<file path="config.mk">
export PLATFORM = asap7
export DESIGN_NAME = return_address_stack_flat
export DESIGN_NICKNAME = d
export VERILOG_FILES = /design/src/rtl/return_address_stack_pkg.sv /design/src/rtl/return_address_stack_if.sv /design/src/rtl/return_address_stack_storage.sv /design/src/rtl/return_address_stack.sv /design/src/flat_wrapper.sv
export SDC_FILE = /design/constraint.sdc
export NUM_CORES = 1
export LEC_CHECK = 0
export ABC_AREA = 0
export BUFFER_PORTS_ARGS = -buffer_cell BUFx4_ASAP7_75t_R
export CAP_MARGIN = 15
export CORE_AREA = 1 1 16.4 31.9
export CORNER = TC
export DETAILED_ROUTE_END_ITERATION = 6
export DIE_AREA = 0 0 17.4 32.9
export PLACE_DENSITY = 0.64
export SKIP_CTS_REPAIR_TIMING = 1
export SLEW_MARGIN = 10
export SYNTH_ARGS = -nofsm -noshare
export SYNTH_HDL_FRONTEND = slang
export SYNTH_SLANG_ARGS = --single-unit
</file>
<file path="constraint.sdc">
# times in ps, capacitances in fF
create_clock -name clk -period 630 [get_ports clk]
set_clock_uncertainty 5 [all_clocks]
set_input_delay 94.5 -clock clk [delete_from_list [all_inputs] [get_ports clk]]
set_output_delay 94.5 -clock clk [all_outputs]
set_load 3 [all_outputs]
</file>
<file path="src/rtl/return_address_stack_pkg.sv">
// Shared RAS constants: overflow-mode codes, default geometry and the
// per-cycle operation decode used by the pointer/count logic.
package return_address_stack_pkg;

   localparam int RAS_MODE_WRAP = 0;
   localparam int RAS_MODE_DROP = 1;

   localparam int RAS_DEFAULT_DEPTH      = 8;
   localparam int RAS_DEFAULT_ADDR_WIDTH = 32;

   typedef enum logic [2:0] {
      RAS_OP_IDLE,
      RAS_OP_FLUSH,
      RAS_OP_PUSH,
      RAS_OP_POP,
      RAS_OP_REPLACE
   } ras_op_e;

   // Flush dominates; a simultaneous push and pop is a replace-in-place.
   function automatic ras_op_e ras_decode(input logic flush,
                                          input logic push,
                                          input logic pop);
      ras_op_e op;
      op = RAS_OP_IDLE;
      if (flush) begin
         op = RAS_OP_FLUSH;
      end else begin
         case ({push, pop})
            2'b10:   op = RAS_OP_PUSH;
            2'b01:   op = RAS_OP_POP;
            2'b11:   op = RAS_OP_REPLACE;
            default: op = RAS_OP_IDLE;
         endcase
      end
      return op;
   endfunction

endpackage

</file>
<file path="src/rtl/return_address_stack_if.sv">
// Fetch-side bundle of the return-address stack: control/data from the IFU
// (master) and the predicted target plus status back from the stack (slave).
interface return_address_stack_if #(
   parameter int ADDR_WIDTH = 32,
   parameter int DEPTH      = 8
);
   localparam int CW = $clog2(DEPTH) + 1;

   // Every input is sampled each posedge; there is no back-pressure, so
   // push/pop are single-cycle strobes that are always accepted.
   logic                  flush;
   logic                  push;
   logic [ADDR_WIDTH-1:0] push_addr;
   logic                  pop;
   logic [ADDR_WIDTH-1:0] top_addr;
   logic                  top_valid;
   logic                  full;
   logic [CW-1:0]         count;
   logic                  overflow;
   logic                  underflow;

   modport master (
      output flush, push, push_addr, pop,
      input  top_addr, top_valid, full, count, overflow, underflow
   );

   modport slave (
      input  flush, push, push_addr, pop,
      output top_addr, top_valid, full, count, overflow, underflow
   );
endinterface

</file>
<file path="src/rtl/return_address_stack_storage.sv">
// DEPTH x ADDR_WIDTH register array for the RAS: one synchronous write port,
// one asynchronous read port, contents deliberately left unreset.
module ras_storage #(
   parameter int ADDR_WIDTH = 32,
   parameter int DEPTH      = 8,
   localparam int PW        = $clog2(DEPTH)
) (
   input  logic                  clk,
   input  logic                  we,
   input  logic [PW-1:0]         waddr,
   input  logic [ADDR_WIDTH-1:0] wdata,
   input  logic [PW-1:0]         raddr,
   output logic [ADDR_WIDTH-1:0] rdata
);

   logic [ADDR_WIDTH-1:0] mem [DEPTH];

   always_ff @(posedge clk) begin
      if (we) begin
         mem[waddr] <= wdata;
      end
   end

   assign rdata = mem[raddr];

endmodule

</file>
<file path="src/rtl/return_address_stack.sv">
// Return-address stack for the fetch path: jal/jalr push the link address,
// jr $ra pops, and the top entry is offered to the IFU as a predicted target.
module return_address_stack
   import return_address_stack_pkg::*;
#(
   parameter int ADDR_WIDTH    = RAS_DEFAULT_ADDR_WIDTH,
   parameter int DEPTH         = RAS_DEFAULT_DEPTH,
   parameter int OVERFLOW_MODE = RAS_MODE_WRAP
) (
   input  logic                  clk,
   input  logic                  reset_n,
   return_address_stack_if.slave bus
);

   localparam int PW = $clog2(DEPTH);
   localparam int CW = PW + 1;
   localparam logic [CW-1:0] CNT_FULL = CW'(DEPTH);

   logic [PW-1:0]         tos_q, tos_d, tos_inc, tos_dec;
   logic [CW-1:0]         cnt_q, cnt_d;
   logic                  ovf_q, ovf_d;
   logic                  unf_q, unf_d;
   logic                  is_full, is_empty;
   logic                  we;
   logic                  mem_we;
   logic [PW-1:0]         waddr;
   logic [ADDR_WIDTH-1:0] rdata;
   ras_op_e               op;

   assign op       = ras_decode(bus.flush, bus.push, bus.pop);
   assign is_full  = (cnt_q == CNT_FULL);
   assign is_empty = (cnt_q == '0);
   // Pointer wrap is plain truncation to PW bits.
   assign tos_inc  = tos_q + PW'(1);
   assign tos_dec  = tos_q - PW'(1);

   always_comb begin
      tos_d = tos_q;
      cnt_d = cnt_q;
      ovf_d = 1'b0;
      unf_d = 1'b0;
      we    = 1'b0;
      waddr = tos_inc;
      case (op)
         RAS_OP_FLUSH: begin
            cnt_d = '0;
         end
         RAS_OP_PUSH: begin
            if (!is_full) begin
               we    = 1'b1;
               tos_d = tos_inc;
               cnt_d = cnt_q + CW'(1);
            end else begin
               ovf_d = 1'b1;
               // In wrap mode tos+1 is the oldest slot, so it gets overwritten.
               if (OVERFLOW_MODE != RAS_MODE_DROP) begin
                  we    = 1'b1;
                  tos_d = tos_inc;
               end
            end
         end
         RAS_OP_POP: begin
            if (is_empty) begin
               unf_d = 1'b1;
            end else begin
               tos_d = tos_dec;
               cnt_d = cnt_q - CW'(1);
            end
         end
         RAS_OP_REPLACE: begin
            we = 1'b1;
            if (is_empty) begin
               unf_d = 1'b1;
               tos_d = tos_inc;
               cnt_d = CW'(1);
            end else begin
               waddr = tos_q;
            end
         end
         default: begin
         end
      endcase
   end

   always_ff @(posedge clk) begin
      if (!reset_n) begin
         tos_q <= '0;
         cnt_q <= '0;
         ovf_q <= 1'b0;
         unf_q <= 1'b0;
      end else begin
         tos_q <= tos_d;
         cnt_q <= cnt_d;
         ovf_q <= ovf_d;
         unf_q <= unf_d;
      end
   end

   // Gating with reset_n keeps unknown strobes during reset out of the array.
   assign mem_we = we & reset_n;

   ras_storage #(
      .ADDR_WIDTH (ADDR_WIDTH),
      .DEPTH      (DEPTH)
   ) u_storage (
      .clk   (clk),
      .we    (mem_we),
      .waddr (waddr),
      .wdata (bus.push_addr),
      .raddr (tos_q),
      .rdata (rdata)
   );

   assign bus.top_valid = !is_empty;
   assign bus.top_addr  = is_empty ? '0 : rdata;
   assign bus.full      = is_full;
   assign bus.count     = cnt_q;
   assign bus.overflow  = ovf_q;
   assign bus.underflow = unf_q;

endmodule
</file>
<file path="src/flat_wrapper.sv">
// flat-port wrapper written by rule: the top's interface ports become plain ports
module return_address_stack_flat import return_address_stack_pkg::*;
#(
   parameter int ADDR_WIDTH    = RAS_DEFAULT_ADDR_WIDTH,
   parameter int DEPTH         = RAS_DEFAULT_DEPTH,
   parameter int OVERFLOW_MODE = RAS_MODE_WRAP
)
  (clk, reset_n, bus_flush, bus_push, bus_push_addr, bus_pop, bus_top_addr, bus_top_valid, bus_full, bus_count, bus_overflow, bus_underflow);
  return_address_stack_if #(.ADDR_WIDTH(ADDR_WIDTH), .DEPTH(DEPTH)) bus_i ();
  input  logic clk;
  input  logic reset_n;
  input wire logic [$bits(bus_i.flush)-1:0] bus_flush;
  input wire logic [$bits(bus_i.push)-1:0] bus_push;
  input wire logic [$bits(bus_i.push_addr)-1:0] bus_push_addr;
  input wire logic [$bits(bus_i.pop)-1:0] bus_pop;
  output wire logic [$bits(bus_i.top_addr)-1:0] bus_top_addr;
  output wire logic [$bits(bus_i.top_valid)-1:0] bus_top_valid;
  output wire logic [$bits(bus_i.full)-1:0] bus_full;
  output wire logic [$bits(bus_i.count)-1:0] bus_count;
  output wire logic [$bits(bus_i.overflow)-1:0] bus_overflow;
  output wire logic [$bits(bus_i.underflow)-1:0] bus_underflow;
  assign bus_i.flush = bus_flush;
  assign bus_i.push = bus_push;
  assign bus_i.push_addr = bus_push_addr;
  assign bus_i.pop = bus_pop;
  assign bus_top_addr = bus_i.top_addr;
  assign bus_top_valid = bus_i.top_valid;
  assign bus_full = bus_i.full;
  assign bus_count = bus_i.count;
  assign bus_overflow = bus_i.overflow;
  assign bus_underflow = bus_i.underflow;
  return_address_stack #(.ADDR_WIDTH(ADDR_WIDTH), .DEPTH(DEPTH), .OVERFLOW_MODE(OVERFLOW_MODE)) u_core (.clk(clk), .reset_n(reset_n), .bus(bus_i));
endmodule
</file>
==> reports/summary.md, run 1 <==
The run finished with clean final reports. After synthesis, the share of flip-flops with an asynchronous set or reset is 0%. After synthesis, the most frequently instantiated cells are DFFHQNx1, INVx1, BUFx2, AND3x1, NAND2x1. The final-layout fill cell count is 2286. Headroom to the max-slew limit came out at 36.0%.

Among all stages on the critical path, the largest delay is contributed by DFFHQNx3. The clock drives 268 sinks. Sequential elements use 37.3% of the synthesized area. The run gives 1770 as the total instance count after detailed placement. The floorplan step defined a die boundary enclosing 572 µm². The number of clock buffers added by TritonCTS is 15. After detailed placement, the total cell area comes to 213 µm². STA classifies the critical path endpoint as an output pin. The number of H-tree branching levels is 1. The minimum period implied by the final worst setup slack works out to 535 ps. The count of cells in the finished layout, fillers not included, comes to 1794.

The classification of the worst-slack hold path is input port to register. The routed design has 4910 µm of wire. The count of nets left with antenna violations once routing finished came out at 0. Global routing used 10.0% of the available tracks. Setup repair after global routing left no endpoint under its margin.

The number of nets at the end of the flow came out at 1597. Among cell families on the critical path, the largest total delay comes from flip-flops. For this design the static power due to leakage is 195 nW. The critical-path maximum fanout is 51, and the depth of the worst hold-timing path is 2.

The tools report the synthesis warning total as 1. The tools report the critical register-to-register path startpoint as u_core.bus.count[0]. The width of the die is 17.4 µm.

The logs give 1.51 mW for the total power of the final layout and 0 for the number of maximum-capacitance constraint violations. Standard cell core area: 472 µm². By area the synthesized netlist is led by DFFHQNx1, OA211x2, AO211x2.

The overflow left after global routing is 0, and the effective utilization at floorplan is 44.4%. The run gives 0 as the detailed-route DRC error count. The share of post-route cells with drive strength above 1 was 31.5%.

The vias per cell was 7.98; the average detailed-routed wire length per instance was 2.73 µm. In the synthesized netlist, the number of instances is 1613. The via count of the first global-routing pass came out at 13200. For this run, the leading register cell type out of synthesis is DFFHQNx1.

The area growth from synthesis to layout is 4.35%. The largest net degree at the start of global routing came out at 65. The area of all placed cells without fillers is 219 µm².

In this run the power density over the cells is 6890 nW/µm². The source-to-sink clock delay at the later pin of the worst-skew pair was 84 ps. Number of optimization iterations in the first detailed-route pass: 5. Of all cell types, the one taking the most synthesized area is DFFHQNx1. The achievable frequency was 1870 MHz; the clock edge transition at the registers on the reported setup and hold paths was 18 ps. The flop and latch count out of synthesis works out to 268. For the total number of vias, the log shows 14300.

The area used by sequential logic in the layout was 78.2 µm². TritonCTS built the clock tree. The number of failing hold endpoints at the final stage came out at 0. 0 antenna diodes ended up in the layout. The I/O pin total was 77; the setup slack on the worst flop-to-flop path was 140 ps.

The most frequent cell after synthesis was DFFHQNx1. Reg-to-reg critical path endpoint: u_core.u_storage.mem[1][0]. Routability-driven placement finished with a final weighted congestion of 0.536. The signal on the critical path passes through BUFx6f, NAND2x1, OA211x2, OR3x1, AND3x1, BUFx4. Setup slack at placement: 128 ps. The wire length of the first global-routing pass was 7350 µm; the maximum ir drop on the vdd rail was 0.00407 V. For this run, the slowest stage of the critical path takes 138 ps.

STA classifies the critical path startpoint as a register. In the final layout, the multi-input gates occupy 107 µm². The number of max-slew violations in the final report is 0. The DRC violation total after the first TritonRoute iteration was 264; the mean instance size in the synthesized netlist was 0.130 µm². Buffers placed on the I/O ports in this run total 76.

The worst path buffer plus inverter count is 2. Measured in cells, the most critical reg-to-reg path has a length of 6. The number of endpoints failing setup at the final stage is 0. In this run the deepest clock path goes through 3 buffers. Kind of critical path: register to output pin. At the pin with the least slew margin, the transition time is 205 ps. At the worst endpoint, the required time is 531 ps. The final cycle utilization of the critical path is 85.0%, and the die height is 32.9 µm. The number of distinct library cell variants in the gate-level netlist after synthesis is 30, and the arrival time of the worst setup path is 436 ps. The tools report the net count after synthesis as 1651. The worst min-delay path startpoint was reset_n.

The fraction of synthesized cell area taken by the top area cell type was 37.3%. For the summed instance area of the synthesized netlist, the log shows 210 µm². Row generation in the floorplan step produced 114 rows. In the post-route analysis, the smallest setup slack over all paths is 94.5 ps. For hold timing, the worst endpoint is u_core.bus.count[2].

Post-DP HPWL: 2900 µm. Cell at the root of the clock tree: BUFx8. For the final routed database, the setup TNS stands at 0 ps.
-- state kept, by name (all words and copies together), names as in the netlist, named ones only --
register              cells
u_core.u_storage.mem    256
u_core.bus.count          4
u_core.tos_q              3
u_core.bus.overflow       1
u_core.bus.underflow      1
-- power breakdown --
| group | switching, mW | internal [mW] | total, mW |
|---|---|---|---|
| clock network | 0.174 | 0.196 | 0.371 |
| registers | 0.0632 | 0.689 | 0.752 |
| logic | 0.182 | 0.202 | 0.385 |
| total | 0.420 | 1.09 | 1.51 |
-- area by class of cell --
class | instances | area share (%)
sequential | 268 | 35.7
multi-input combinational | 950 | 49.1
inverter | 210 | 4.21
timing repair buffer | 114 | 5.20
tap | 228 | 3.04
clock buffer | 24 | 2.71
-- worst max path at each step --
stage | start | slack (ps) | cells after the start | end
global placement | bus_pop | 134 | 7 | u_core.u_storage.mem[1][0]
detailed placement | bus_pop | 128 | 7 | u_core.u_storage.mem[1][0]
floorplan | bus_flush | 251 | 10 | u_core.bus.count[2]
CTS | register | 98 | 6 | bus_top_addr[4]
global route | register | 80 | 6 | bus_top_addr[17]
finish | register | 95 | 6 | bus_top_addr[0]
-- layout by cell type (no fill, tap or decap) --
cell type,Yosys,routed
AOI211x1,65,65
NAND2x1,137,137
BUFx2,159,5
AND2x2,8,8
OA33x2,1,1
INVx1,210,209
INVx2,0,1
XNOR2x2,5,5
NOR2x1,6,6
BUFx6f,3,5
AND3x1,139,139
BUFx4,0,76
OAI21x1,5,5
NAND2x2,2,2
AO221x1,1,1
BUFx8,0,3
AND4x1,1,1
OA21x2,98,98
BUFx3,18,33
OR4x1,4,4
AO21x2,40,42
NOR3x1,1,1
BUFx4f,0,1
AOI21x1,67,67
AO211x2,64,64
DFFHQNx1,268,267
NAND3x1,4,4
BUFx10,0,1
BUFx16f,0,12
AO21x1,62,60
BUFx24,0,2
AND4x2,1,1
OA211x2,133,133
FAx1,1,1
OR3x1,104,104
DFFHQNx3,0,1
AO32x1,1,1
-- worst reg2reg max path, stage by stage (launching register included) --
cell,delay [ps]
DFFHQNx1,85
AND4x2,57
OR4x1,56
XNOR2x2,56
BUFx3,50
NAND2x2,110
AO21x2,57
-- stage by stage --
stage                     util (%)  hold slack, ps
after floorplan                  -            48.8
after global placement        45.1            49.8
after detailed placement      45.1            50.3
after CTS                     46.3            37.6
after global routing          46.3            35.8
final                         46.3            38.9
-- kinds of logic after synthesis --
| group | count (synthesis) | share of synthesized area, % |
|---|---|---|
| AOI/OAI and AO/OA | 537 | 33.5 |
| xor gates and xnor gates | 5 | 0.383 |
| adders and majority gates | 1 | 0.0974 |
| buffers and inverters | 395 | 11.5 |
| DFF | 268 | 37.3 |
| and+or+nand+nor | 407 | 17.3 |
-- layer usage --
metal | up-vias | routed length [µm] | share of wire [%] | global-route usage (%)
M6 | 0 | 0 | 0 | 0
M3 | 803 | 2580 | 53 | 22.3
M7 | - | 0 | 0 | 0
M2 | 8032 | 1850 | 38 | 23.1
M5 | 0 | 83 | 1.7 | 1.37
M1 | 5405 | - | - | -
M4 | 71 | 388 | 7.9 | 1.40
Power figures use the tool's default switching activity.
==> run 2: changes to the inputs <==
--- a/config.mk
+++ b/config.mk
@@ -5,14 +5,14 @@
 export SDC_FILE = /design/constraint.sdc
 export NUM_CORES = 1
 export LEC_CHECK = 0
-export ABC_AREA = 0
+export ABC_AREA = 1
 export BUFFER_PORTS_ARGS = -buffer_cell BUFx4_ASAP7_75t_R
 export CAP_MARGIN = 15
-export CORE_AREA = 1 1 16.4 31.9
+export CORE_AREA = 1 1 17.6 34.3
 export CORNER = TC
 export DETAILED_ROUTE_END_ITERATION = 6
-export DIE_AREA = 0 0 17.4 32.9
-export PLACE_DENSITY = 0.64
+export DIE_AREA = 0 0 18.6 35.3
+export PLACE_DENSITY = 0.66
 export SKIP_CTS_REPAIR_TIMING = 1
 export SLEW_MARGIN = 10
 export SYNTH_ARGS = -nofsm -noshare
==> constraint.sdc (replaced) <==
# times in ps, capacitances in fF
create_clock -name clk -period 450 [get_ports clk]
set_clock_uncertainty 5 [all_clocks]
set_input_delay 67.5 -clock clk [delete_from_list [all_inputs] [get_ports clk]]
set_output_delay 67.5 -clock clk [all_outputs]
set_load 3 [all_outputs]
==> run 2 against run 1 <==
Combinational power grew to 2.8 times the previous value. Via count is 12% higher. Critical path type is now register to register. Die area is 15% higher. Non-clock buffer count is 17 higher. Highest routed layer unchanged. The flow now finishes with violations (max-slew violations, negative setup slack). Worst hold slack worse by 21 ps.
==> reports/summary.md, run 2 <==
The run finished, with violations left. The final reports fail on max-slew violations, negative setup slack. The internal portion of the total power is 1.90 mW. Summing all multi-input logic gate instances after layout gives 135 µm². Routability congestion estimate from global placement: 0.540. The kind of critical path is register to register.

The tools report the post-DP HPWL as 2950 µm. The cell at the root of the clock tree is BUFx8. The layer carrying the most global-route usage is M2. The largest net degree at the start of global routing is 129, and the summed instance area of the synthesized netlist is 244 µm². The run gives 511 ps as the critical path data required time. The sequential cell area fraction in the yosys report came out at 32.0%. Summing the areas of all compound-gate instances in the mapped netlist gives 26.9% of the synthesized area. Net switching is 35.5% of the power.

The finished layout holds 2164 standard cells, fillers aside. For this block, the routed nets add up to 5190 µm of wire. The floorplan step defined a die boundary enclosing 657 µm².

The number of clock buffers inserted by TritonCTS is 16, and the standard cell core area is 549 µm². The most frequent cell after synthesis was AO21x1. Combinational cells account for 37.1% of the total power. For the setup slack after layout, the log shows -75.8 ps. Flop and latch count out of synthesis: 268. After detailed routing, the number of remaining DRC violations is 0. Counting every net in the synthesized netlist gives 1989. After synthesis, the largest family of logic cells by area is simple AND/OR/NAND/NOR gates.

Worst min-delay path startpoint: bus_push_addr[26]. The clock network burns 19.1% of the power. After detailed routing, the average wire length per cell comes to 2.40 µm.

Counting instances in the post-synthesis netlist gives the leading cell types as AO21x1, INVx1, DFFHQNx1, NAND2x1, OAI21x1. The register with the most flip-flops in the layout has 256 of them. By area the synthesized netlist is led by DFFHQNx1, NAND3x1, AO21x1. Max-cap violations in this run came to 0.

The final-layout fill cell count is 2778, and the simple-gate share of the synthesized area is 28.2%. The number of diodes is 0. For this configuration, the core starts out at a cell density of 44.5%. The library cells used most frequently in the layout, excluding fill and tap cells, are AO21x1, INVx1, DFFHQNx1.

The critical-path maximum fanout came out at 128. In the global route stage, M3 resource usage came out at 20.1%. For this design the top-level I/O count stands at 77.

The final layout contains 1946 nets. The critical register-to-register path startpoint was u_core.bus.count[1]. The end point of the worst hold path was u_core.u_storage.mem[5][26].

For this run, global-route usage on M4 was measured as 1.41%. The clock edge transition at the registers on the reported setup and hold paths came out at 18 ps. The die height is 35.3 µm, and the relative max-transition margin is -40.6%. TritonCTS built the clock tree. At the pin with the least slew margin, the transition time is 450 ps.

For the overall routing resource usage, the log shows 9.31%. The die is 18.6 µm wide. The tools report the maximum root-to-sink buffer count as 3.

At the worst endpoint, the arrival time is 587 ps. The tools report the source-to-sink clock delay at the later pin of the worst-skew pair as 86 ps. Including well taps, the total number of placed cells is 2128.

The share of total power dissipated in sequential elements is 43.9%. The number of max-slew violations in the final report was 82. Setup violations remaining at the end of the flow were counted as 80. Setup repair after global routing could not meet its margin everywhere. The number of buffers inserted by port buffering works out to 76. After detailed routing, the number of vias per cell comes to 7.41.

The reg-to-reg critical path endpoint was u_core.u_storage.mem[5][11]. For the via count of the first global-routing pass, the log shows 14700. The number of cells on the worst reg-to-reg path is 8.

Relative to the synthesized area, the layout overhead comes to 5.50%. The run gives 0 as the number of failing hold endpoints at the final stage. For this design the ratio of total power to cell area is 11400 nW/µm².

The most frequent standard cell in the layout excluding fill and tap cells is AO21x1. The run gives 207 nW as the static leakage. The logs give -76 ps for the setup slack on the worst flop-to-flop path and 294 for the DRC violation total after the first TritonRoute iteration. The number of optimization iterations in the first detailed-route pass was 4; the synthesis warning total was 1.

IR analysis of the VDD net gives a maximum drop of 0.00717 V. The worst hold path belongs to the class input port to register. The count of nets left with antenna violations after detail routing came out at 0. The xor-xnor portion of the synthesized cell area is 0.263%, and the final cycle utilization of the critical path is 117%.

The floorplan has 123 rows. Across all layers, the routed design uses 16000 vias. The cell count after synthesis came out at 1951. Cells with a size suffix above 1 make up 10.3% of the layout. The prevailing post-synth register cell was DFFHQNx1.

The type of element launching the critical path was a register. The worst hold path passes through 3 cells. u_core.u_storage.mem holds more flip-flops than any other register.

The achievable frequency came out at 1900 MHz. A synthesized cell averages 0.125 µm². In the final layout, flip-flops and latches occupy 78.2 µm².

The core utilization of the finished layout is 46.9%, and the minimum period implied by the final worst setup slack is 526 ps. For this run, asynchronously set or reset flops after synthesis account for 0%. The first global-routing pass estimated 7880 µm of wire. The logs give 30 for the number of distinct library cell variants in the gate-level netlist after synthesis and 1.04 mW for the net load switching power.

The post-synthesis adder-cell area fraction was 0.0836%; the clock sink count was 268. Global routing used 22.1% of the available M2 tracks. Summed over its instances, the top area cell type makes up 32.0% of the synthesized netlist area.

Summed over all layers, the global routing overflow is 0. The number of H-tree branching levels is 1. Cell type with the highest aggregate area in the netlist: DFFHQNx1.

Endpoint class of the critical path: a register.
[run 2: cell types whose count changed after synthesis, moves of 64 or more]
cell	before	now
OA21x2	98	6
OR3x1	104	2
OAI21x1	5	200
AND3x1	139	7
AO211x2	64	0
NAND3x1	4	193
NOR3x1	1	66
OA211x2	133	0
AO21x1	62	326
INVx1	210	275
AOI211x1	65	1
NOR2x1	6	78
NAND2x1	137	202
[run 2: cells by family (layout without fill, tap and decap cells)]
group / after synthesis / count (layout)
buf+inv: 473 / 440
fa+ha+maj: 1 / 1
flops: 268 / 268
xor+xnor: 4 / 4
simple gates: 563 / 563
compound gates: 642 / 642
[run 2: final cells by class]
type,instances,share of cell area [%]
multi-input combinational,1210,52.5
sequential,268,30.4
timing repair buffer,131,6.69
inverter,280,4.89
tap,246,2.79
clock buffer,27,2.56
clock inverter,1,0.125
timing repair inverter,1,0.0340
[run 2: how the worst max path moves through the flow]
| stage | startpoint | endpoint | slack [ps] | cells after the start |
|---|---|---|---|---|
| finish | u_core.bus.count[1] | u_core.u_storage.mem[5][11] | -76 | 8 |
| global route | u_core.bus.count[1] | u_core.u_storage.mem[5][17] | -67 | 8 |
| global placement | bus_pop | u_core.u_storage.mem[4][23] | 40 | 11 |
| detailed placement | bus_pop | u_core.u_storage.mem[4][25] | 35 | 11 |
| CTS | register | bus_top_addr[14] | -20 | 6 |
| floorplan | u_core.bus.count[1] | u_core.u_storage.mem[4][1] | 103 | 10 |
[run 2: worst max-delay path: stages (launching register included)]
cell and delay (ps):
DFFHQNx2 77, NAND2x2 30, NOR3x2 32, NOR2x1 31, NOR2x1 17, OAI21x1 30
BUFx24 43, NOR3x1 77, NOR2x1 19
[run 2: layer usage]
layer | routed length, µm | part of all wire, % | vias up
M1 | - | - | 6214
M2 | 1990 | 38 | 8979
M3 | 2670 | 51 | 798
M4 | 458 | 8.8 | 43
M5 | 74 | 1.4 | 0
M6 | 0 | 0 | 0
M7 | 0 | 0 | -
[run 2: per-stage QoR]
stage / power, mW / setup TNS [ps] / hold slack [ps] / instance area, µm² / setup WS (ps)
after CTS: 2.94 / -335 / 0.764 / 255 / -19.6
after global routing: 3.04 / -2157 / 14.5 / 257 / -66.6
after global placement: 2.39 / 0 / 57.2 / 248 / 40.1
final: 2.94 / -2452 / 18.3 / 257 / -75.8
after detailed placement: 2.40 / 0 / 57.7 / 248 / 35.5
after floorplan: 2.30 / 0 / 56.4 / 244 / 103
[run 2: power groups by stage]
stage / sequential (mW) / clock (mW) / combinational, mW
4_1_cts: 1.29 / 0.564 / 1.08
3_3_place_gp: 1.32 / 0 / 1.07
2_1_floorplan: 1.30 / 0 / 0.999
3_5_place_dp: 1.32 / 0 / 1.08
5_1_grt: 1.30 / 0.583 / 1.15
6_report: 1.29 / 0.560 / 1.09
==> run 3: changes to the inputs <==
--- a/config.mk
+++ b/config.mk
@@ -12,7 +12,7 @@
 export CORNER = TC
 export DETAILED_ROUTE_END_ITERATION = 6
 export DIE_AREA = 0 0 18.6 35.3
-export PLACE_DENSITY = 0.66
+export PLACE_DENSITY = 0.64
 export SKIP_CTS_REPAIR_TIMING = 1
 export SLEW_MARGIN = 10
 export SYNTH_ARGS = -nofsm -noshare
==> constraint.sdc (replaced) <==
# times in ps, capacitances in fF
create_clock -name clk -period 610 [get_ports clk]
set_clock_uncertainty 5 [all_clocks]
set_input_delay 91.5 -clock clk [delete_from_list [all_inputs] [get_ports clk]]
set_output_delay 91.5 -clock clk [all_outputs]
set_load 3 [all_outputs]
==> run 3 against run 2 <==
The run now ends clean. Sequential share of layout area grew 0.66 points. Final area shrank 2.1%. Global-route usage shrank 0.067 points. Utilization shrank 1.0 points. Flip-flop and latch count is the same. Worst hold slack gained 10 ps.
==> reports/summary.md, run 3 (synthesized netlist as in run 2, its figures left out) <==
Dividing the detail-routed via count by the number of cells gives 7.37. TritonCTS built the clock tree. After floorplanning, the core was sized to cover 549 µm². For this configuration, the core starts out at a cell density of 44.5%.

For flop-to-flop paths, the worst setup slack is 127 ps. The number of antenna diodes in the final layout is 0. After routing the design area is 252 µm². Setup violations remaining at the end of the flow were counted as 0.

STA classifies the critical path startpoint as a register. The tools report the setup slack at placement as 137 ps. The wire length of the first global-routing pass is 7840 µm, and the average detailed-routed wire length per instance is 2.34 µm. The tools report the cell at the root of the clock tree as BUFx8. In the layout the commonest cells are AO21x1, INVx1, DFFHQNx1. For the worst setup path, the data required time is 514 ps.

The total overflow left after global routing is 0. The run finished with clean final reports. The run gives 14600 as the via count of the first global-routing pass.

For hold timing, the worst endpoint is u_core.bus.underflow. The logs give 4 for the number of optimization iterations in the first detailed-route pass and 0.00528 V for the maximum ir drop on the vdd rail. Clock-pin slew was measured on the worst setup and hold paths at 17 ps. For the worst-skew pair, the clock arrives at the later sink with an insertion delay of 87 ps. For this run, the total global-route usage over all layers was measured as 9.24%.

The post-DP HPWL was 2870 µm. The final sum of negative setup slack was 0 ps. Relative to the synthesized area, the layout overhead comes to 3.24%.

The number of failing hold endpoints at the final stage is 0, and the width of the die is 18.6 µm. At the end of the flow, the number of nets in the layout was 1929. The clock passes through at most 3 buffers.

The number of buffers inserted by port buffering is 76. The die height is 35.3 µm, and the number of core rows is 123. The number of flip-flops under the largest register name was 256; the depth of the worst hold-timing path was 2.

For this design the static power due to leakage is 195 nW. The number of max-slew violations in the final report is 0, and the total instance count after detailed placement is 2119. The worst min-delay path startpoint is reset_n. The run gives 28.4 ps as the final worst hold slack.

STA classifies the critical path endpoint as an output pin. Setup repair after global routing left no endpoint under its margin. Once detail routing completed, the nets flagged for antenna violations numbered 0. The count of cells in the finished layout, fillers not included, comes to 2146. In this run the critical register-to-register path is launched from u_core.bus.count[1].

The I/O pin total was 77; the number of H-tree branching levels was 1. For the number of maximum-capacitance constraint violations, the log shows 0. The worst hold path belongs to the class input port to register. For this block, the routed nets add up to 5030 µm of wire. The die covers 657 µm².

Leaving out fill and tap cells, the most frequent cell in the layout is AO21x1. Reg-to-reg critical path endpoint: u_core.u_storage.mem[4][11]. At the end of routability-driven placement, the weighted congestion stood at 0.531. The largest net degree at the start of global routing was 129; the critical-path maximum fanout was 128.

The run gives 1940 MHz as the achievable frequency. The tools report the number of clock buffers inserted by TritonCTS as 16. The worst path uses 84.6% of the clock period.

For this run, design rule violations remaining after detail routing come to 0. The routed design could run at a clock period as short as 516 ps. Power spread over the standard cell area amounts to 8400 nW/µm². Setup slack closes at 93.8 ps. The kind of critical path was register to output pin. The slew of the pin with the lowest slew margin is 265 ps, and the relative max-transition margin is 17.1%.

For the DRC violation total after the first TritonRoute iteration, the log shows 250. At the worst endpoint, the arrival time is 420 ps. Measured in cells, the most critical reg-to-reg path has a length of 8. The detailed router placed 15800 vias in this run. The clock sink count was 268; the share of post-route cells with drive strength above 1 was 9.37%.

Once placement finished, the instance area stood at 246 µm². Register with the most flip-flops: u_core.u_storage.mem.
-- run 3: cell count changes in the layout (fill, tap and decap cells not counted), moves of 2 or more --
| cell | previous run | this run |
|---|---|---|
| BUFx6f | 23 | 17 |
| BUFx3 | 15 | 19 |
| BUFx16f | 16 | 14 |
| BUFx10 | 8 | 4 |
| BUFx24 | 6 | 0 |
| BUFx4 | 67 | 76 |
| BUFx4f | 14 | 4 |
-- run 3: worst max-delay path by stage --
stage	from	to	cells past startpoint
after floorplan	bus_pop	u_core.u_storage.mem[4][1]	12
after global placement	bus_pop	u_core.u_storage.mem[5][26]	11
after detailed placement	bus_pop	u_core.u_storage.mem[5][25]	11
after CTS	register	bus_top_addr[13]	7
after global routing	register	bus_top_addr[11]	6
final	register	bus_top_addr[11]	6
-- run 3: area by class of cell --
cell class / instances / area [µm²]
clock buffers: 26 / 5.98
clock inverters: 1 / 0.350
fillers: 2824 / 297
inverters: 280 / 12.5
multi-input cells: 1210 / 135
flip-flops and latches: 268 / 78.2
well taps: 246 / 7.17
repair buffers: 115 / 12.5
-- run 3: power by group --
group	switching [mW]	leakage, nW	internal (mW)
clock	0.188	9.18	0.201
combinational	0.474	125	0.305
sequential	0.0960	60.8	0.854
total	0.758	195	1.36
-- run 3: through the flow --
stage	power, mW	util, %
3_3_place_gp	1.75	44.8
3_5_place_dp	1.75	44.8
4_1_cts	2.13	45.9
2_1_floorplan	1.70	-
6_report	2.12	45.9
5_1_grt	2.19	45.9
-- run 3: critical path, cell delays in order, from the launching register on --
cell	delay (ps)
DFFHQNx3	75
BUFx6f	53
AO21x1	49
AO21x1	23
AO21x1	24
AOI21x1	19
BUFx4	37
-- run 3: layer usage --
layer | GRT usage (%) | wire (µm)
M7 | 0 | 0
M3 | 19.9 | 2550
M2 | 22.1 | 2010
M4 | 1.44 | 400
M6 | 0 | 0
M5 | 1.18 | 66
